<file path="src/rtl/idu_stage.sv">
// RV32I/RV64I integer decode stage: valid/ready input, one registered output slot.
// Define IDU_SKID_EN to add a one-entry skid buffer that registers in_ready.
module idu_stage #(
    parameter int DATA_LEN = 32
) (
    input  logic                clk,
    input  logic                rst_n,
    input  logic                flush,
    input  logic                in_valid,
    output logic                in_ready,
    input  logic [31:0]         inst,
    input  logic [DATA_LEN-1:0] pc,
    output logic [4:0]          rs1,
    output logic [4:0]          rs2,
    input  logic [DATA_LEN-1:0] src1,
    input  logic [DATA_LEN-1:0] src2,
    output logic                out_valid,
    input  logic                out_ready,
    output logic [4:0]          rd,
    output logic [DATA_LEN-1:0] operand1,
    output logic [DATA_LEN-1:0] operand2,
    output logic [3:0]          alu_op,
    output logic [DATA_LEN-1:0] imm,
    output logic [DATA_LEN-1:0] out_pc,
    output logic                wb_en,
    output logic                is_jump,
    output logic                ebreak,
    output logic                illegal
);

    typedef enum logic [3:0] {
        ALU_ADD  = 4'd0,
        ALU_SUB  = 4'd1,
        ALU_SLL  = 4'd2,
        ALU_SLT  = 4'd3,
        ALU_SLTU = 4'd4,
        ALU_XOR  = 4'd5,
        ALU_SRL  = 4'd6,
        ALU_SRA  = 4'd7,
        ALU_OR   = 4'd8,
        ALU_AND  = 4'd9
    } alu_op_e;

    typedef enum logic [6:0] {
        OPC_LUI    = 7'b0110111,
        OPC_AUIPC  = 7'b0010111,
        OPC_JAL    = 7'b1101111,
        OPC_JALR   = 7'b1100111,
        OPC_OP_IMM = 7'b0010011,
        OPC_OP     = 7'b0110011,
        OPC_SYSTEM = 7'b1110011
    } opcode_e;

    typedef struct packed {
        logic [4:0]          rd;
        logic [DATA_LEN-1:0] op1;
        logic [DATA_LEN-1:0] op2;
        alu_op_e             alu_op;
        logic [DATA_LEN-1:0] imm;
        logic [DATA_LEN-1:0] pc;
        logic                wb_en;
        logic                is_jump;
        logic                ebreak;
        logic                illegal;
    } dec_t;

    logic [2:0]          funct3;
    logic [6:0]          funct7;
    logic [DATA_LEN-1:0] imm_i;
    logic [DATA_LEN-1:0] imm_u;
    logic [DATA_LEN-1:0] imm_j;
    logic [DATA_LEN-1:0] shamt;
    logic                sl_ok;
    logic                sr_ok;
    logic                legal;
    dec_t                dec;

    dec_t out_q, out_d;
    logic out_valid_q, out_valid_d;
    logic accept;

    assign rs1    = inst[19:15];
    assign rs2    = inst[24:20];
    assign funct3 = inst[14:12];
    assign funct7 = inst[31:25];

    assign imm_i = DATA_LEN'($signed(inst[31:20]));
    assign imm_u = DATA_LEN'($signed({inst[31:12], 12'h000}));
    assign imm_j = DATA_LEN'($signed({inst[31], inst[19:12], inst[20], inst[30:21], 1'b0}));

    // RV64 uses a 6-bit shamt, so inst[25] is only a funct bit on RV32.
    always_comb begin
        if (DATA_LEN == 64) begin
            shamt = DATA_LEN'(inst[25:20]);
            sl_ok = (inst[31:26] == 6'b000000);
            sr_ok = (inst[31:26] == 6'b000000) || (inst[31:26] == 6'b010000);
        end else begin
            shamt = DATA_LEN'(inst[24:20]);
            sl_ok = (inst[31:25] == 7'b0000000);
            sr_ok = (inst[31:25] == 7'b0000000) || (inst[31:25] == 7'b0100000);
        end
    end

    always_comb begin
        dec        = '0;
        dec.pc     = pc;
        dec.rd     = inst[11:7];
        dec.alu_op = ALU_ADD;
        legal      = 1'b1;
        case (opcode_e'(inst[6:0]))
            OPC_LUI: begin
                dec.op2 = imm_u;
                dec.imm = imm_u;
            end
            OPC_AUIPC: begin
                dec.op1 = pc;
                dec.op2 = imm_u;
                dec.imm = imm_u;
            end
            OPC_JAL: begin
                dec.op1     = pc;
                dec.op2     = DATA_LEN'(3'd4);
                dec.imm     = imm_j;
                dec.is_jump = 1'b1;
            end
            OPC_JALR: begin
                dec.op1     = pc;
                dec.op2     = DATA_LEN'(3'd4);
                dec.imm     = imm_i;
                dec.is_jump = 1'b1;
                legal       = (funct3 == 3'b000);
            end
            OPC_OP_IMM: begin
                dec.op1 = src1;
                dec.op2 = imm_i;
                dec.imm = imm_i;
                case (funct3)
                    3'b000: dec.alu_op = ALU_ADD;
                    3'b010: dec.alu_op = ALU_SLT;
                    3'b011: dec.alu_op = ALU_SLTU;
                    3'b100: dec.alu_op = ALU_XOR;
                    3'b110: dec.alu_op = ALU_OR;
                    3'b111: dec.alu_op = ALU_AND;
                    3'b001: begin
                        dec.alu_op = ALU_SLL;
                        dec.op2    = shamt;
                        legal      = sl_ok;
                    end
                    default: begin
                        dec.alu_op = inst[30] ? ALU_SRA : ALU_SRL;
                        dec.op2    = shamt;
                        legal      = sr_ok;
                    end
                endcase
            end
            OPC_OP: begin
                dec.op1 = src1;
                dec.op2 = src2;
                if (funct7 == 7'h00) begin
                    case (funct3)
                        3'b000:  dec.alu_op = ALU_ADD;
                        3'b001:  dec.alu_op = ALU_SLL;
                        3'b010:  dec.alu_op = ALU_SLT;
                        3'b011:  dec.alu_op = ALU_SLTU;
                        3'b100:  dec.alu_op = ALU_XOR;
                        3'b101:  dec.alu_op = ALU_SRL;
                        3'b110:  dec.alu_op = ALU_OR;
                        default: dec.alu_op = ALU_AND;
                    endcase
                end else if (funct7 == 7'h20 && funct3 == 3'b000) begin
                    dec.alu_op = ALU_SUB;
                end else if (funct7 == 7'h20 && funct3 == 3'b101) begin
                    dec.alu_op = ALU_SRA;
                end else begin
                    legal = 1'b0;
                end
            end
            OPC_SYSTEM: begin
                if (inst == 32'h0010_0073) begin
                    dec.ebreak = 1'b1;
                end else begin
                    legal = 1'b0;
                end
            end
            default: legal = 1'b0;
        endcase

        // Illegal encodings present a neutral, non-writing ADD of zeros.
        if (!legal) begin
            dec.op1     = '0;
            dec.op2     = '0;
            dec.imm     = '0;
            dec.alu_op  = ALU_ADD;
            dec.is_jump = 1'b0;
            dec.ebreak  = 1'b0;
            dec.illegal = 1'b1;
        end
        dec.wb_en = legal && !dec.ebreak && (dec.rd != 5'd0);
    end

`ifdef IDU_SKID_EN
    dec_t skid_q, skid_d;
    logic skid_valid_q, skid_valid_d;
    logic out_free;

    assign in_ready = !skid_valid_q;
    assign accept   = in_valid && in_ready && !flush;
    assign out_free = !out_valid_q || out_ready;

    // A held skid entry always drains ahead of new input, preserving order.
    always_comb begin
        out_d        = out_q;
        out_valid_d  = out_valid_q;
        skid_d       = skid_q;
        skid_valid_d = skid_valid_q;
        if (flush) begin
            out_valid_d  = 1'b0;
            skid_valid_d = 1'b0;
        end else if (skid_valid_q) begin
            if (out_free) begin
                out_d        = skid_q;
                out_valid_d  = 1'b1;
                skid_valid_d = 1'b0;
            end
        end else if (accept) begin
            if (out_free) begin
                out_d       = dec;
                out_valid_d = 1'b1;
            end else begin
                skid_d       = dec;
                skid_valid_d = 1'b1;
            end
        end else if (out_ready) begin
            out_valid_d = 1'b0;
        end
    end

    always_ff @(posedge clk or negedge rst_n) begin
        if (!rst_n) begin
            skid_q       <= '0;
            skid_valid_q <= 1'b0;
        end else begin
            skid_q       <= skid_d;
            skid_valid_q <= skid_valid_d;
        end
    end
`else
    assign in_ready = !out_valid_q || out_ready;
    assign accept   = in_valid && in_ready && !flush;

    always_comb begin
        out_d       = out_q;
        out_valid_d = out_valid_q;
        if (flush) begin
            out_valid_d = 1'b0;
        end else if (accept) begin
            out_d       = dec;
            out_valid_d = 1'b1;
        end else if (out_ready) begin
            out_valid_d = 1'b0;
        end
    end
`endif

    always_ff @(posedge clk or negedge rst_n) begin
        if (!rst_n) begin
            out_q       <= '0;
            out_valid_q <= 1'b0;
        end else begin
            out_q       <= out_d;
            out_valid_q <= out_valid_d;
        end
    end

    assign out_valid = out_valid_q;
    assign rd        = out_q.rd;
    assign operand1  = out_q.op1;
    assign operand2  = out_q.op2;
    assign alu_op    = out_q.alu_op;
    assign imm       = out_q.imm;
    assign out_pc    = out_q.pc;
    assign wb_en     = out_q.wb_en;
    assign is_jump   = out_q.is_jump;
    assign ebreak    = out_q.ebreak;
    assign illegal   = out_q.illegal;

endmodule

</file>
<file path="config.mk">
export PLATFORM = asap7
export DESIGN_NAME = idu_stage
export DESIGN_NICKNAME = d
export VERILOG_FILES = /design/src/rtl/idu_stage.sv
export SDC_FILE = /design/constraint.sdc
export NUM_CORES = 1
export LEC_CHECK = 0
export BUFFER_PORTS_ARGS = -buffer_cell BUFx2_ASAP7_75t_R
export CAP_MARGIN = 20
export CORE_MARGIN = 2
export CORE_UTILIZATION = 35
export CORNER = TC
export CTS_BUF_LIST = BUFx8_ASAP7_75t_R
export CTS_CLUSTER_SIZE = 20
export DETAILED_ROUTE_END_ITERATION = 12
export GPL_ROUTABILITY_DRIVEN = 1
export GPL_TIMING_DRIVEN = 1
export REMOVE_ABC_BUFFERS = 1
export SETUP_SLACK_MARGIN = 20.0
export SLEW_MARGIN = 40
export SYNTH_ARGS = -nofsm -noshare
export SYNTH_HDL_FRONTEND = slang
export SYNTH_SLANG_ARGS = --single-unit
</file>
<file path="constraint.sdc">
# times in ps, capacitances in fF
create_clock -name clk -period 760 [get_ports clk]
set_input_delay 38 -clock clk [delete_from_list [all_inputs] [get_ports clk]]
set_output_delay 38 -clock clk [all_outputs]
set_load 2 [all_outputs]
</file>
==> flow_metrics.py <==
metrics = {
    "global_routing": {
        "globalRouteTotalUtil_pct": 8.737,
        "overflow": 0,
        "grt_pass1_vias": 8435,
        "grt_max_degree": 184,
        "grt_pass1_wl_um": 5391,
    },
    "cts": {
        "clock_path_buffers": 2,
        "cts_tree": "done",
        "ctsResizeCount": 0,
        "clock_sinks": 142,
        "clkSlewWorstSetupHoldPaths_ps": 18,
        "clockRootBuffer": "BUFx8",
        "insertion_delay_ps": 64,
        "cts-buffers-inserted": 17,
        "htree_levels": 4,
    },
    "setup_path": {
        "crit_type": "reg2reg",
        "worstPathMaxFanout": 86,
        "cp-startpoint": "out_valid",
        "arrival_ps": 438,
        "startpoint_type": "flop",
        "required_ps": 816,
        "cp-end-kind": "flop",
        "reg2reg_from": "out_valid",
    },
    "synth": {
        "ys.flop_type": "DFFASRHQNx1",
        "seq_area_frac_synth_pct": 46.20,
        "yosys.area_share.adder_pct": 0,
        "syn_area_per_cell_sq_um": 0.1377,
        "yosys.area_share.simple_pct": 16.66,
        "synth_area_leaders": "DFFASRHQNx1 (46%), OA211x2 (7.7%), NAND2x1 (5.8%)",
        "ys_ff_latch": 142,
        "synth_compound_area_share_pct": 24.72,
        "netlist.area_leader.share_pct": 46.20,
        "ys_types": 33,
        "synth-xor-area-share_pct": 0.2753,
        "async_flop_share_pct": 100.0,
        "synth_comb_area_leader": "compound AO/OA/AOI/OAI gates",
        "syn-instance-count": 846,
        "yosysTopAreaCell": "DFFASRHQNx1",
        "yosysWarnings": 1,
        "netlist_area_sq_um": 116.5,
    },
    "die": {
        "core_area_sq_um": 323.3,
        "initial_core_util_pct": 36.03,
        "die_area_sq_um": 494.8,
        "num_io_pins": 286,
        "die-height_um": 22.25,
        "placementRows": 66,
        "die_w_um": 22.25,
    },
    "pwr": {
        "p_leak_nw": 105.9,
        "report.power.total_w": 0.0005352,
        "p_per_area_mw_per_mm2": 3611,
        "ir_drop_mv": 1.192,
    },
    "timing": {
        "finalSetupViolCount": 0,
        "max_freq_mhz": 2616,
        "fin_crit_sh_pct": 50.29,
        "setup_tns_ps": 0,
        "grt_setup_unrepaired": "no",
        "max_slew_margin_pct": 46.71,
        "period_needed_ps": 382.2,
        "worst_pin_slew_ps": 170.5,
        "clock_skew_ps": 4.512,
        "hold_viol_final": 0,
        "whs_ps": 5.901,
        "slew_violations": 0,
    },
    "hold_path": {
        "worstHoldPathType": "in2async",
    },
    "drt": {
        "drtIter0Drc": 294,
        "vias_per_cell": 7.122,
        "ant_nets": 0,
        "route.detailed.drc": 0,
        "vias": 9750,
        "wl_um": 3707,
        "drt-wirelength-per-cell_um": 2.708,
        "dr.pass1.iters": 4,
    },
    "cells_and_area": {
        "final_common_cell": "BUFx2",
        "stdcell_count": 1369,
        "final_cell_mix": "BUFx2 (288), INVx1 (152), DFFASRHQNx1 (142), TIEHIx1 (142)",
        "fin_util_pct": 45.84,
        "diodes": 0,
        "synthToLayoutAreaGrowth_pct": 27.22,
        "n_fill_cell": 1742,
        "regArea_sq_um": 53.83,
        "drive_gt1_share_pct": 41.63,
        "nNetsFinal": 1359,
        "multiInputGateArea_sq_um": 48.52,
    },
    "place": {
        "io_buffers": 285,
        "routabilityCongestion": 0.5665,
        "dp_hpwl_um": 2661,
        "place_inst": 1332,
    },
    "status": {
        "status": "finished, final reports clean",
    },
    "flow_run": {
        "drv_cap": 0,
    },
}
## synth_stat cells, types with 4 or more instances
master and n:
NAND2x1 77, NOR2x1 4, BUFx2 77, OR4x1 4, AO21x1 54, AO221x1 45
OAI21x1 4, AO32x1 34, BUFx12f 5, OA21x2 23, AND2x2 69, OR3x1 28
INVx1 151, AND3x1 7, OR2x2 4, OA211x2 77, AND4x1 7, AO22x1 12
DFFASRHQNx1 142, AND5x1 5
## power breakdown
part           switching [W]  leakage [nW]  total, W  internal [W]
combinational      0.0000797          77.7  0.000154     0.0000744
sequential         0.0000137          22.8  0.000203      0.000189
clock              0.0000877          5.46  0.000178     0.0000902
## critical path: stages (launching register included)
cell         delay, ps
DFFASRHQNx1         67
NOR2x1              23
OR3x1               40
BUFx10              33
BUFx24              35
BUFx24              43
AO221x1             49
OA211x2             37
## area by class of cell
cell class              instances  share of cell area, %
multi-input cells             465                  32.74
repair buffers                306                  16.85
clock buffers                  19                  2.243
clock inverters                11                 0.5705
flip-flops and latches        142                  36.32
inverters                     152                  4.495
well taps                     132                  2.597
tie cells                     142                  4.190
## logic make-up after synthesis
| family | after synthesis |
|---|---|
| xor gates and xnor gates | 2 |
| buffers and inverters | 238 |
| other | 1 |
| DFF | 142 |
| AOI/OAI and AO/OA | 250 |
| and+or+nand+nor | 213 |
## sequential cells by signal, indices dropped and copies added, names as in the netlist
name       cells
operand2      32
ebreak         1
out_valid      1
alu_op         4
is_jump        1
wb_en          1
operand1      32
illegal        1
rd             5
out_pc        32
imm           32
## metrics by stage
step | cell area, sq um | setup WS, ps
floorplan | 115.2 | -282.0
global placement | 140.8 | 301.2
detailed placement | 142.4 | 362.7
CTS | 146.9 | 428.8
global route | 148.2 | 375.7
finish | 148.2 | 377.8
## what timing repair did
action / in CTS / in global routing
setup buffers: 0 / 0
hold buffers: 4 / 0
hold endpoints to repair: 23 / 0
setup endpoints to repair: 0 / 0
## layer usage
metal | vias up | wire length, um | global-route usage, %
M7 | - | 0 | 0
M6 | 0 | 0 | 0
M5 | 2 | 257 | 4.043
M4 | 194 | 507 | 5.059
M3 | 760 | 1601 | 15.38
M2 | 5282 | 1339 | 18.84
M1 | 3512 | - | -
## worst paths after layout
| path | slack (ps) | cells past startpoint | to |
|---|---|---|---|
| min | 6 | 3 | out_pc[16] |
| max in group asynchronous | 641 | 5 | imm[0] |
| max reg2reg | 378 | 7 | imm[27] |
| min reg2reg | 67 | 2 | imm[6] |
| min in group clk | 9 | 3 | rd[2] |
| max | 378 | 7 | imm[27] |
(Power assumes the default switching activity.)
